## src/rtl/operand_loader_pkg.sv

```systemverilog
// Shared types and widths for the operand loader slice.
// Optional debounce is selected by OPERAND_LOADER_DEBOUNCE_EN.
package operand_loader_pkg;

  localparam int OPERAND_W = 4;
  localparam int DBC_W     = 16;

  // Encoding 2'd3 is unreachable; the FSM maps it back to GET_A.
  typedef enum logic [1:0] {
    GET_A = 2'd0,
    GET_B = 2'd1,
    READY = 2'd2
  } state_t;

endpackage

```

## src/rtl/operand_loader_btn_debounce.sv

```systemverilog
// Button conditioner: 2-flop synchronizer, optional debounce counter, rise pulse.
// The counter exists only when OPERAND_LOADER_DEBOUNCE_EN is defined.
module btn_debounce
  import operand_loader_pkg::*;
#(
  parameter logic [DBC_W-1:0] DEBOUNCE_CYCLES = 16'd50000
) (
  input  logic clk,
  input  logic rst,
  input  logic i_raw,
  output logic o_pulse
);

  logic r_sync1;
  logic r_sync2;
  logic r_level_d;
  logic w_level;

  // Two-stage synchronizer for the raw button level.
  always_ff @(posedge clk or posedge rst) begin
    if (rst) begin
      r_sync1 <= 1'b0;
      r_sync2 <= 1'b0;
    end else begin
      r_sync1 <= i_raw;
      r_sync2 <= r_sync1;
    end
  end

`ifdef OPERAND_LOADER_DEBOUNCE_EN
  logic             r_level;
  logic [DBC_W-1:0] r_cnt;

  // Accept a new level only after it has differed for DEBOUNCE_CYCLES edges.
  always_ff @(posedge clk or posedge rst) begin
    if (rst) begin
      r_level <= 1'b0;
      r_cnt   <= {DBC_W{1'b0}};
    end else if (r_sync2 == r_level) begin
      r_cnt <= {DBC_W{1'b0}};
    end else if (r_cnt == DEBOUNCE_CYCLES - 16'd1) begin
      r_level <= r_sync2;
      r_cnt   <= {DBC_W{1'b0}};
    end else begin
      r_cnt <= r_cnt + 16'd1;
    end
  end

  assign w_level = r_level;
`else
  // Without debounce the period setting has no effect.
  logic w_unused_dbc;
  assign w_unused_dbc = ^DEBOUNCE_CYCLES;
  assign w_level      = r_sync2;
`endif

  // Previous accepted level, for rising-edge detection.
  always_ff @(posedge clk or posedge rst) begin
    if (rst) begin
      r_level_d <= 1'b0;
    end else begin
      r_level_d <= w_level;
    end
  end

  assign o_pulse = w_level & ~r_level_d;

endmodule

```

## src/rtl/operand_loader.sv

```systemverilog
// Captures two operands from one switch bank on successive load presses.
// Define OPERAND_LOADER_DEBOUNCE_EN to enable button debounce counters.
module operand_loader
  import operand_loader_pkg::*;
#(
  parameter logic [DBC_W-1:0] DEBOUNCE_CYCLES = 16'd50000
) (
  input  logic                 clk,
  input  logic                 rst,
  input  logic [OPERAND_W-1:0] sw,
  input  logic                 btn_load,
  input  logic                 btn_clr,
  output logic [OPERAND_W-1:0] a,
  output logic [OPERAND_W-1:0] b,
  output logic                 valid,
  output logic                 want_b
);

  logic [OPERAND_W-1:0] r_sw_s1;
  logic [OPERAND_W-1:0] r_sw_s2;
  logic [OPERAND_W-1:0] r_a;
  logic [OPERAND_W-1:0] r_b;
  logic                 r_valid;
  logic                 r_want_b;
  state_t               r_state;
  logic                 w_load_pulse;
  logic                 w_clr_pulse;

  btn_debounce #(.DEBOUNCE_CYCLES(DEBOUNCE_CYCLES)) u_load_dbc (
    .clk     (clk),
    .rst     (rst),
    .i_raw   (btn_load),
    .o_pulse (w_load_pulse)
  );

  btn_debounce #(.DEBOUNCE_CYCLES(DEBOUNCE_CYCLES)) u_clr_dbc (
    .clk     (clk),
    .rst     (rst),
    .i_raw   (btn_clr),
    .o_pulse (w_clr_pulse)
  );

  // Switch bank synchronizer; operands are captured from the second stage only.
  always_ff @(posedge clk or posedge rst) begin
    if (rst) begin
      r_sw_s1 <= {OPERAND_W{1'b0}};
      r_sw_s2 <= {OPERAND_W{1'b0}};
    end else begin
      r_sw_s1 <= sw;
      r_sw_s2 <= r_sw_s1;
    end
  end

  // Entry FSM; status flags are set alongside the state they describe.
  always_ff @(posedge clk or posedge rst) begin
    if (rst) begin
      r_state  <= GET_A;
      r_a      <= {OPERAND_W{1'b0}};
      r_b      <= {OPERAND_W{1'b0}};
      r_valid  <= 1'b0;
      r_want_b <= 1'b0;
    end else if (w_clr_pulse) begin
      r_state  <= GET_A;
      r_a      <= {OPERAND_W{1'b0}};
      r_b      <= {OPERAND_W{1'b0}};
      r_valid  <= 1'b0;
      r_want_b <= 1'b0;
    end else begin
      case (r_state)
        GET_A: begin
          if (w_load_pulse) begin
            r_a      <= r_sw_s2;
            r_state  <= GET_B;
            r_want_b <= 1'b1;
          end else begin
            r_want_b <= 1'b0;
          end
          r_valid <= 1'b0;
        end
        GET_B: begin
          if (w_load_pulse) begin
            r_b      <= r_sw_s2;
            r_state  <= READY;
            r_valid  <= 1'b1;
            r_want_b <= 1'b0;
          end else begin
            r_valid  <= 1'b0;
            r_want_b <= 1'b1;
          end
        end
        READY: begin
          if (w_load_pulse) begin
            r_a      <= r_sw_s2;
            r_state  <= GET_B;
            r_valid  <= 1'b0;
            r_want_b <= 1'b1;
          end else begin
            r_valid  <= 1'b1;
            r_want_b <= 1'b0;
          end
        end
        default: begin
          r_state  <= GET_A;
          r_valid  <= 1'b0;
          r_want_b <= 1'b0;
        end
      endcase
    end
  end

  assign a      = r_a;
  assign b      = r_b;
  assign valid  = r_valid;
  assign want_b = r_want_b;

endmodule

```

## config.mk

```make
export PLATFORM = asap7
export DESIGN_NAME = operand_loader
export DESIGN_NICKNAME = d
export VERILOG_FILES = /design/src/rtl/operand_loader_pkg.sv /design/src/rtl/operand_loader_btn_debounce.sv /design/src/rtl/operand_loader.sv
export SDC_FILE = /design/constraint.sdc
export NUM_CORES = 1
export LEC_CHECK = 0
export BUFFER_PORTS_ARGS = -buffer_cell BUFx2_ASAP7_75t_R
export CORE_UTILIZATION = 25
export CORNER = BC
export CTS_CLUSTER_DIAMETER = 8
export DETAILED_ROUTE_END_ITERATION = 16
export PLACE_DENSITY = 0.43
export SLEW_MARGIN = 25
export SYNTH_ARGS = -nofsm -noshare
export SYNTH_HDL_FRONTEND = slang
export SYNTH_SLANG_ARGS = --single-unit
```

## constraint.sdc

```tcl
# times in ps, capacitances in fF
create_clock -name clk -period 254 [get_ports clk]
set_input_delay 38.1 -clock clk [delete_from_list [all_inputs] [get_ports clk]]
set_output_delay 38.1 -clock clk [all_outputs]
set_load 0.5 [all_outputs]
```

# Yosys cells after proc, flatten, opt, wreduce, memory -nomap -nowiden
# Cells that the tools add are included.
[totals] ff_bits=26 in_bits=8 output_inout_bits=10 word_cells=44
[classes] n_eq_ne=4 mux=15 n_bitwise=4 reduce_logical=8
[op_table] op="$mux 4" count=5
[op_table] op="$mux 2" count=3
[op_table] op="$ne 3x1->1 const B" count=2
[op_table] op="$reduce_and 2->1" count=3
[op_table] op="$reduce_bool 2->1" count=3
[op_table] op="$mux 1" count=4
[op_table] op="$pmux 1 s2" count=2
[op_table] op="$pmux 2 s2" count=1
[op_table] op="$and 1x1->1" count=2
[op_table] op="$eq 2x1->1 const B" count=1
[op_table] op="$eq 2x2->1 const B" count=1
[op_table] op="$logic_not 2->1" count=1
[op_table] op="$not 1->1" count=2
[op_table] op="$reduce_or 2->1" count=1

# Longest topological paths before layout
# Gate-level depths: netlist of the first run.
[depth] ltp_word=5 ltp_mapped=4 mapped_depth_nobuf=3

# Hierarchy
# Synthesis of the first run repeated with hierarchy kept, for this count alone.
[hier_totals] hier_cells=83 hier_area_um2=14.901
[by_module_without_submodules] mod="operand_loader" instances=1 cells_each=67 area_each_um2=11.897 seq_area_each_um2=7.582
[by_module_without_submodules] mod="btn_debounce" instances=2 cells_each=8 area_each_um2=1.502 seq_area_each_um2=1.137

# Least setup slack after synthesis of the first run
# OpenSTA, ideal clock, no wires.
[synth_timing] kind="reg2reg" startpoint="register r_state[0]" endpoint="register r_b[0], in the netlist b[0]" setup_time_ps=14.8 t_arrival_ps=120.7 t_required_ps=239.2 slack_ps=118.5 stages_incl_launch_ff=4 path_buffers=0 synth_period_minus_slack_ps=135.5 path_cell_list="DFFASRHQNx1 > INVx2 > AND4x1 > OA211x2"
[synth_between] elab_chain_len=3
[synth_rtl] item="start: declaration" line="operand_loader.sv:25" source="state_t r_state;"
[synth_rtl] item="start signal: assignment" line="operand_loader.sv:57" source="r_state <= GET_A;"
[synth_rtl] item="start signal: assignment" line="operand_loader.sv:63" source="r_state <= GET_A;"
[synth_rtl] item="start signal: assignment" line="operand_loader.sv:73" source="r_state <= GET_B;"
[synth_rtl] item="$eq 2x1->1" line="operand_loader.sv:69" source="case (r_state)"
[synth_rtl] item="$reduce_bool 2->1 (no line)"
[synth_rtl] item="$reduce_and 2->1 (no line)"
[synth_rtl] item="end signal: assignment" line="operand_loader.sv:59" source="r_b <= {OPERAND_W{1'b0}};"
[synth_rtl] item="end signal: assignment" line="operand_loader.sv:65" source="r_b <= {OPERAND_W{1'b0}};"
[synth_rtl] item="end signal: assignment" line="operand_loader.sv:82" source="r_b <= r_sw_s2;"
[synth_rtl] item="end: declaration" line="operand_loader.sv:22" source="logic [OPERAND_W-1:0] r_b;"
# No other way between the ends.
# A chain may end at the register's enable or synchronous reset.

# Final worst setup path of the first run
[layout_timing] startpoint="register u_load_dbc.r_sync2" endpoint="register r_a[2], in the netlist a[2]"
[layout_between] elab_chain_len=3
[layout_rtl] item="start: declaration" line="operand_loader_btn_debounce.sv:15" source="logic r_sync2;"
[layout_rtl] item="start signal: assignment" line="operand_loader_btn_debounce.sv:26" source="r_sync2 <= r_sync1;"
[layout_rtl] item="$and 1x1->1" line="operand_loader_btn_debounce.sv:66" source="assign o_pulse = w_level & ~r_level_d;"
[layout_rtl] item="$reduce_bool 2->1 (no line)"
[layout_rtl] item="$reduce_and 2->1 (no line)"
[layout_rtl] item="end signal: assignment" line="operand_loader.sv:58" source="r_a <= {OPERAND_W{1'b0}};"
[layout_rtl] item="end signal: assignment" line="operand_loader.sv:64" source="r_a <= {OPERAND_W{1'b0}};"
[layout_rtl] item="end signal: assignment" line="operand_loader.sv:72" source="r_a <= r_sw_s2;"
[layout_rtl] item="end: declaration" line="operand_loader.sv:21" source="logic [OPERAND_W-1:0] r_a;"
# No other way between the ends.

==> results of run 1 <==
cells in the mapped netlist, drive strengths merged:
cell type	instances
BUF	2
AND3	1
NAND2	1
OA211	10
TIEHI	1
OR4	4
OR5	4
INV	26
OA21	4
AND4	1
DFFASRHQN	26
cells in the final DEF (no fill, tap or decap):
| master | Yosys | final |
|---|---|---|
| INVx1 | 22 | 22 |
| BUFx2 | 1 | 26 |
| AND4x1 | 1 | 1 |
| OR4x2 | 4 | 4 |
| INVx2 | 4 | 4 |
| OA211x2 | 10 | 10 |
| OA21x2 | 4 | 4 |
| INVx3 | 0 | 1 |
| DFFASRHQNx1 | 26 | 26 |
| AND3x1 | 1 | 1 |
| OR5x1 | 4 | 4 |
| NAND2x1 | 1 | 1 |
| TIEHIx1 | 1 | 26 |
metrics by stage:
| step | std cells | total power (uW) |
|---|---|---|
| 2_1_floorplan | 105 | 173.6 |
| 3_3_place_gp | 174 | 187.6 |
| 3_5_place_dp | 174 | 188.1 |
| 4_1_cts | 184 | 254.8 |
| 5_1_grt | 184 | 261.5 |
| 6_report | 184 | 251.8 |
worst max-delay path, stage by stage (launching register included):
cell         delay (ps)
DFFASRHQNx1          69
INVx2                14
AND3x1               31
OA211x2              25
flip-flops by register name (all words and copies together) (netlist names), 2 cells and up:
register,count
b,4
r_sw_s2,4
a,4
r_sw_s1,4
r_state,2
cell type report:
type / instances / area share
Sequential cell: 26 / 0.5323
Multi-Input combinational cell: 25 / 0.1504
Timing Repair Buffer: 23 / 0.09055
Tap cell: 54 / 0.08504
Inverter: 26 / 0.06457
Tie cell: 26 / 0.06142
Clock buffer: 3 / 0.01181
Clock inverter: 1 / 0.003937
routing by layer:
metal,track usage,vias up
M1,-,331
M2,0.06910,502
M5,0.01536,0
M3,0.06208,38
M6,0,0
M4,0.01608,8
M7,0,-
how the worst max path moves through the flow:
stage                        from  slack [ps]   end  cells after the start
2_1_floorplan          r_state[0]         118  b[0]                      3
3_3_place_gp   u_load_dbc.r_sync2         109  b[3]                      3
3_5_place_dp   u_load_dbc.r_sync2         106  b[0]                      3
4_1_cts        u_load_dbc.r_sync2         103  a[2]                      3
5_1_grt        u_load_dbc.r_sync2          96  a[2]                      3
6_report       u_load_dbc.r_sync2         101  a[2]                      3
power groups by stage:
stage	combinational (uW)	sequential [uW]	clock [uW]
2_1_floorplan	32.8	141	0
3_3_place_gp	45.5	142	0
3_5_place_dp	45.9	142	0
4_1_cts	48.0	139	68.2
5_1_grt	50.6	139	71.6
6_report	47.4	139	65.8
repair_timing:
item                       in CTS  in global routing
hold endpoints to repair        6                  0
hold buffers                    6                  0
setup endpoints to repair       0                  0
logic make-up (layout without fill, tap and decap cells):
| kind of cell | count (synthesis) | after routing | share of synthesized area |
|---|---|---|---|
| other | 1 | 26 | 0.003102 |
| AOI/OAI and AO/OA | 14 | 14 | 0.1117 |
| buffers and inverters | 28 | 53 | 0.1003 |
| DFF | 26 | 26 | 0.6991 |
| and+or+nand+nor | 11 | 11 | 0.08583 |
==> impl_metrics.toml, run 1 <==
[synthesis]
synth_area_leaders = "DFFASRHQNx1 70%, OA211x2 8.3%, INVx1 6.8%, OR4x2 3.3%, OR5x1 3.3%"
synth_top_area_share = 0.6991
yosysTopAreaCell = "DFFASRHQNx1"
avgSynthCellArea_sq_um = 0.1762
yosysWarnings = 1
ys_seq_area_frac = 0.6991
netlist_instances = 80
ys_ff_latch = 26
synth_cell_types = 13
synth_area_sq_um = 14.10

[cts]
cts_max_level = 1
clock_sinks = 26
cts_made_buffers = 3
cts_setup_buffers = 0
cts.path.max_buffers = 2
cts_resized = 0
clockRootBuffer = "BUFx2"
clk_latency_ps = 37
cts_tree = "done"
path_clk_slew_ps = 33

[route]
dr.max_layer_used = "M5"
postRouteWirelength_microns = 223
ant_nets = 0
vias = 879
dr_wl_m3_microns = 106
wl_per_cell_microns = 1.212
routed-wl-m4_microns = 20
vias_per_cell = 4.777
wl_m2_microns = 88
first_pass_iters = 3
drc = 0
drt-initial-drc-count = 24

[global_route]
grt_max_degree = 27
groute.usage.overall = 0.03298
grt_overflow = 0
grt_pass1_wl_microns = 375
first_global_vias = 817

[placement]
placed_cell_area_sq_um = 17.79
portBuffers = 17
dpl.hpwl_microns = 157.6
place_congestion = 0.5030
dp_slack_ps = 106.5

[die]
die_area_sq_um = 90.42
die_h_microns = 9.509
die_w_microns = 9.509
core_sq_um = 54.33
pin_count = 18
start_util = 0.2595
rows = 27

[timing]
period_needed_ps = 152.8
fin_crit_sh = 0.6016
setup_viol = 0
max_freq_mhz = 6545
slew_viol_final = 0
finalSetupTns_ps = 0
setup_slack_ps = 101.2
whs_ps = 7.543
worst_slew_pin_slew_ps = 157.9
slew_headroom = 0.5067
finClkSkew_ps = 3.345
hold_viol = 0
grt_setup_unrepaired = "no"

[status]
status = "complete, no violations"

[setup_path]
reg2reg_from = "u_load_dbc.r_sync2"
cp_max_fo = 11
reg2reg_depth = 3
arrival_ps = 177
rrSetupSlack_ps = 101
rr_endpoint = "a[2]"
critPathLaunchType = "flop"
path_class = "flop to flop"
worstPathRequired_ps = 278
crit_path_end_kind = "flop"

[cells_and_area]
multi_input_area_sq_um = 2.785
regArea_sq_um = 9.856
fin_area_sq_um = 18.52
fill_cells = 267
antennaDiodeCount = 0
area_growth_pct = 31.33
fin_util = 0.3408
drive_above_1_share = 0.3769
nets = 139

[power]
swShare = 0.3071
vdd_drop_max_uv = 2742
power.leakage_uw = 0.006835
p_seq_frac = 0.550
power_frac_clock = 0.261
combPwrFrac = 0.188
switchingPower_uw = 77.32
power_density_mw_per_mm2 = 13600
p_int_uw = 174.4

[hold_path]
hold_end = "r_sw_s1[0]"
holdPathStages = 2
hp-start = "sw[0]"
min_path_type = "primary input to flop"

[job]
cap_violations = 0
Note: power is estimated with default switching activity, not from simulation.
==> run 2: changes to the inputs <==
- PLACE_DENSITY: 0.43 -> 0.44
- clock period: 254 -> 130 ps (I/O delays scaled with it)
==> impl_metrics.toml, run 2 (synthesis gave the netlist of run 1 again) <==
[global_route]
grt_pass1_wl_microns = 368
grt_max_degree = 27
grt_overflow = 0
first_global_vias = 838
groute.usage.overall = 0.03248

[cells_and_area]
antennaDiodeCount = 0
final_cell_mix = "32 x BUFx2, 26 x DFFASRHQNx1, 26 x TIEHIx1, 22 x INVx1, 10 x OA211x2"
drive_above_1_share = 0.4397
fin_util = 0.3578
fin_area_sq_um = 19.44
nets = 151
area_growth_pct = 37.85
fill_cells = 267
layout.cells.most_common = "BUFx2"

[die]
core_sq_um = 54.33
die_h_microns = 9.509
start_util = 0.2595
pin_count = 18
die_area_sq_um = 90.42
rows = 27
die_w_microns = 9.509

[setup_path]
critPathSlowestCell = "DFFASRHQNx1"
arrival_ps = 167
critPathLaunchType = "flop"
cp_num_buf_inv = 1
path_class = "flop to flop"
max_stage_delay_ps = 53
rrSetupSlack_ps = -3
crit_path_end_kind = "flop"
reg2reg_from = "u_load_dbc.r_sync2"
reg2reg_depth = 3
path_delay_family = "flip-flops"
worstPathRequired_ps = 163
cp_max_fo = 5
path_cells = "BUFx3 -> OR4x2 -> OA211x2"
rr_endpoint = "a[2]"

[cts]
path_clk_slew_ps = 29
clock_sinks = 26
cts_made_buffers = 3
cts_tree = "done"
clk_latency_ps = 36
cts.path.max_buffers = 2
clockRootBuffer = "BUFx2"
cts_max_level = 1

[timing]
setup_slack_ps = -3.471
max_freq_mhz = 7492
finClkSkew_ps = 2.860
worst_slew_pin_slew_ps = 60.31
slew_viol_final = 0
slew_headroom = 0.8115
hold_viol = 6
grt_setup_unrepaired = "yes"
fin_crit_sh = 1.027
whs_ps = -0.2940
setup_viol = 8
period_needed_ps = 133.5

[power]
power_frac_clock = 0.235
combPwrFrac = 0.218
p_seq_frac = 0.547
vdd_drop_max_uv = 4701
p_int_uw = 344.9
power_density_mw_per_mm2 = 25160
finalPower_uw = 489.0
power.leakage_uw = 0.007516
swShare = 0.2946
switchingPower_uw = 144.1

[route]
drt-initial-drc-count = 20
vias = 916
vias_per_cell = 4.697
drc = 0
postRouteWirelength_microns = 216
ant_nets = 0
first_pass_iters = 2
wl_per_cell_microns = 1.108

[placement]
place_congestion = 0.4779
dp_slack_ps = -0.3639
dpl.hpwl_microns = 156.5
portBuffers = 17
placed_cell_area_sq_um = 18.06

[status]
status = "finished with violations"
violations = "negative hold slack, negative setup slack"

[hold_path]
min_path_type = "primary input to async pin"

[job]
cap_violations = 0
## run 2: worst max-delay path by stage
stage,depth (start not counted),from,end,slack [ps]
2_1_floorplan,3,r_state[0],b[0],-3
3_3_place_gp,3,u_load_dbc.r_sync2,b[0],0.4
3_5_place_dp,3,u_load_dbc.r_sync2,b[2],-0.4
4_1_cts,3,u_load_dbc.r_sync2,b[1],-3
5_1_grt,3,r_state[0],b[1],-5
6_report,3,u_load_dbc.r_sync2,a[2],-3
## run 2: cell type report
type                    count  area [sq um]  area share
clock buffers               3        0.2187     0.01125
inverters                  26         1.196     0.06152
multi-input cells          25         2.814      0.1448
flip-flops and latches     26         9.856      0.5071
well taps                  54         1.575     0.08102
tie cells                  26         1.137     0.05851
repair buffers             35         2.639      0.1358
## run 2: worst reg2reg max path, delay by kind of cell, from the launching register on
family          cells  stage delay, ps
buf+inv             1              21
compound gates      1              26
simple gates        1              31
flops               1              53
## run 2: power by group through the flow
stage	clock [uW]	sequential [uW]	combinational, uW
2_1_floorplan	0	275	64.2
3_3_place_gp	0	274	95.8
3_5_place_dp	0	275	96.4
4_1_cts	120	268	106
5_1_grt	128	269	113
6_report	115	267	107
## run 2: stage by stage
| step | cells | TNS [ps] |
|---|---|---|
| after floorplan | 105 | -15.38 |
| after detailed placement | 177 | -0.3639 |
| after global placement | 177 | 0 |
| final | 195 | -16.06 |
| after global routing | 195 | -40.52 |
| after CTS | 194 | -16.87 |
## run 2: what timing repair did
| item | CTS | global route |
|---|---|---|
| endpoints found under the setup margin | 8 | 10 |
| resized for setup | 1 | 1 |
| setup buffers | 1 | 1 |
| hold buffers | 12 | 0 |
| cloned | 1 | 0 |
| pin swaps | 8 | 3 |
| endpoints found under the hold margin | 6 | 0 |
## run 2: layer usage
| metal | wire (microns) | share of wire | vias up | global-route usage |
|---|---|---|---|---|
| M1 | - | - | 354 | - |
| M2 | 85 | 0.39 | 514 | 0.06689 |
| M3 | 108 | 0.50 | 38 | 0.06350 |
| M4 | 14 | 0.065 | 10 | 0.01516 |
| M5 | 8 | 0.037 | 0 | 0.01392 |
| M6 | 0 | 0 | 0 | 0 |
| M7 | 0 | 0 | - | 0 |
==> run 3: changes to the inputs <==
- MAX_ROUTING_LAYER: unset -> M5
==> impl_metrics.toml, run 3 (synthesis gave the netlist of run 1 again) <==
[die]
die_w_microns = 9.509
start_util = 0.2595
pin_count = 18
die_h_microns = 9.509
rows = 27
die_area_sq_um = 90.42
core_sq_um = 54.33

[timing]
fin_crit_sh = 1.042
setup_slack_ps = -5.430
max_freq_mhz = 7384
grt_setup_unrepaired = "yes"
worst_slew_pin_slew_ps = 56.93
period_needed_ps = 135.4
hold_viol = 0
slew_headroom = 0.8221
finClkSkew_ps = 3.520
slew_viol_final = 0
setup_viol = 10

[global_route]
groute.usage.overall = 0.04160
grt_max_degree = 27
grt_pass1_wl_microns = 360
first_global_vias = 833
grt_overflow = 0

[cts]
path_clk_slew_ps = 33
cts_tree = "done"
cts.path.max_buffers = 2
clock_sinks = 26
clockRootBuffer = "BUFx2"
cts_made_buffers = 3
clk_latency_ps = 37
cts_max_level = 1

[power]
finalPower_uw = 505.8
power_density_mw_per_mm2 = 25450
power.leakage_uw = 0.007784
vdd_drop_max_uv = 5359

[setup_path]
rr_endpoint = "b[2]"
reg2reg_from = "u_load_dbc.r_sync2"
rrSetupSlack_ps = -5
cp_max_fo = 6
critPathLaunchType = "flop"
reg2reg_depth = 3
path_class = "flop to flop"
critPathCapture = "b[2]"
arrival_ps = 160
cp-startpoint = "u_load_dbc.r_sync2"
worstPathRequired_ps = 154
crit_path_end_kind = "flop"

[route]
vias = 895
wl_m2_microns = 80
drc = 0
routed-wl-m4_microns = 21
postRouteWirelength_microns = 221
ant_nets = 0
wl_per_cell_microns = 1.100
first_pass_iters = 2
vias_per_cell = 4.453
drt-initial-drc-count = 8
dr_wl_m3_microns = 111

[placement]
dp_slack_ps = -0.06839
placed_cells = 177
portBuffers = 17
place_congestion = 0.5073
dpl.hpwl_microns = 154

[cells_and_area]
final_cell_mix = "37 x BUFx2, 26 x DFFASRHQNx1, 26 x TIEHIx1, 22 x INVx1, 10 x OA211x2"
antennaDiodeCount = 0
drive_above_1_share = 0.4626
nets = 156
area_growth_pct = 40.95
layout.cells.most_common = "BUFx2"
final_cells = 201

[hold_path]
hp-start = "sw[2]"
min_path_type = "primary input to flop"

[status]
status = "finished with violations"
violations = "negative setup slack"

[job]
cap_violations = 0
==> run 3: per-layer routing <==
metal / global-route usage / part of all wire / vias to the layer above
M3: 0.06421 / 0.50 / 38
M5: 0.01008 / 0.036 / 0
M6: - / 0 / 0
M4: 0.02159 / 0.095 / 7
M2: 0.06062 / 0.36 / 485
M1: - / - / 365
M7: - / 0 / -
==> run 3: through the flow <==
stage,utilization,setup TNS [ps],hold WS [ps],cell area [sq um]
2_1_floorplan,-,-15.38,9.528,15.21
3_3_place_gp,0.3325,0,20.55,18.06
3_5_place_dp,0.3325,-0.06839,20.61,18.06
4_1_cts,0.3586,-37.25,0.08574,19.48
5_1_grt,0.3658,-59.74,0.1236,19.87
6_report,0.3658,-38.58,1.210,19.87
==> run 3: power by group <==
part / leakage, uW / internal [uW] / switching, uW / total (uW)
clock network: 0.000179 / 36.3 / 91.8 / 128
registers: 0.00296 / 257 / 10.0 / 267
logic: 0.00464 / 58.5 / 51.6 / 110
total: 0.00778 / 352 / 153 / 506
==> run 3: final cells by class <==
cell class / instances / area [sq um]
Tie cell: 26 / 1.137
Inverter: 26 / 1.196
Timing Repair Buffer: 40 / 3.003
Fill cell: 263 / 34.45
Clock inverter: 1 / 0.07290
Sequential cell: 26 / 9.856
Clock buffer: 3 / 0.2187
Tap cell: 54 / 1.575
Multi-Input combinational cell: 25 / 2.814
==> run 3: repair_timing <==
action | in CTS | in global routing
setup endpoints to repair | 8 | 13
setup buffers | 1 | 0
pin swaps | 13 | 5
endpoints found under the hold margin | 20 | 5
hold buffers | 13 | 5
gates cloned | 1 | 0
gates resized for setup | 1 | 2
==> run 3: how the worst min path moves through the flow <==
stage / to / slack [ps] / depth (start not counted)
finish: r_sw_s1[2] / 1 / 3
global route: r_sw_s1[2] / 0.1 / 3
CTS: r_sw_s1[1] / 0.09 / 3
detailed placement: r_sw_s1[2] / 21 / 1
global placement: r_sw_s1[1] / 21 / 1
floorplan: r_sw_s1[0] / 10 / 0
==> run 3: critical path, stage by stage, from the launching register on <==
cell         delay (ps)
DFFASRHQNx1          55
INVx2                12
AND4x2               33
OA211x2              22
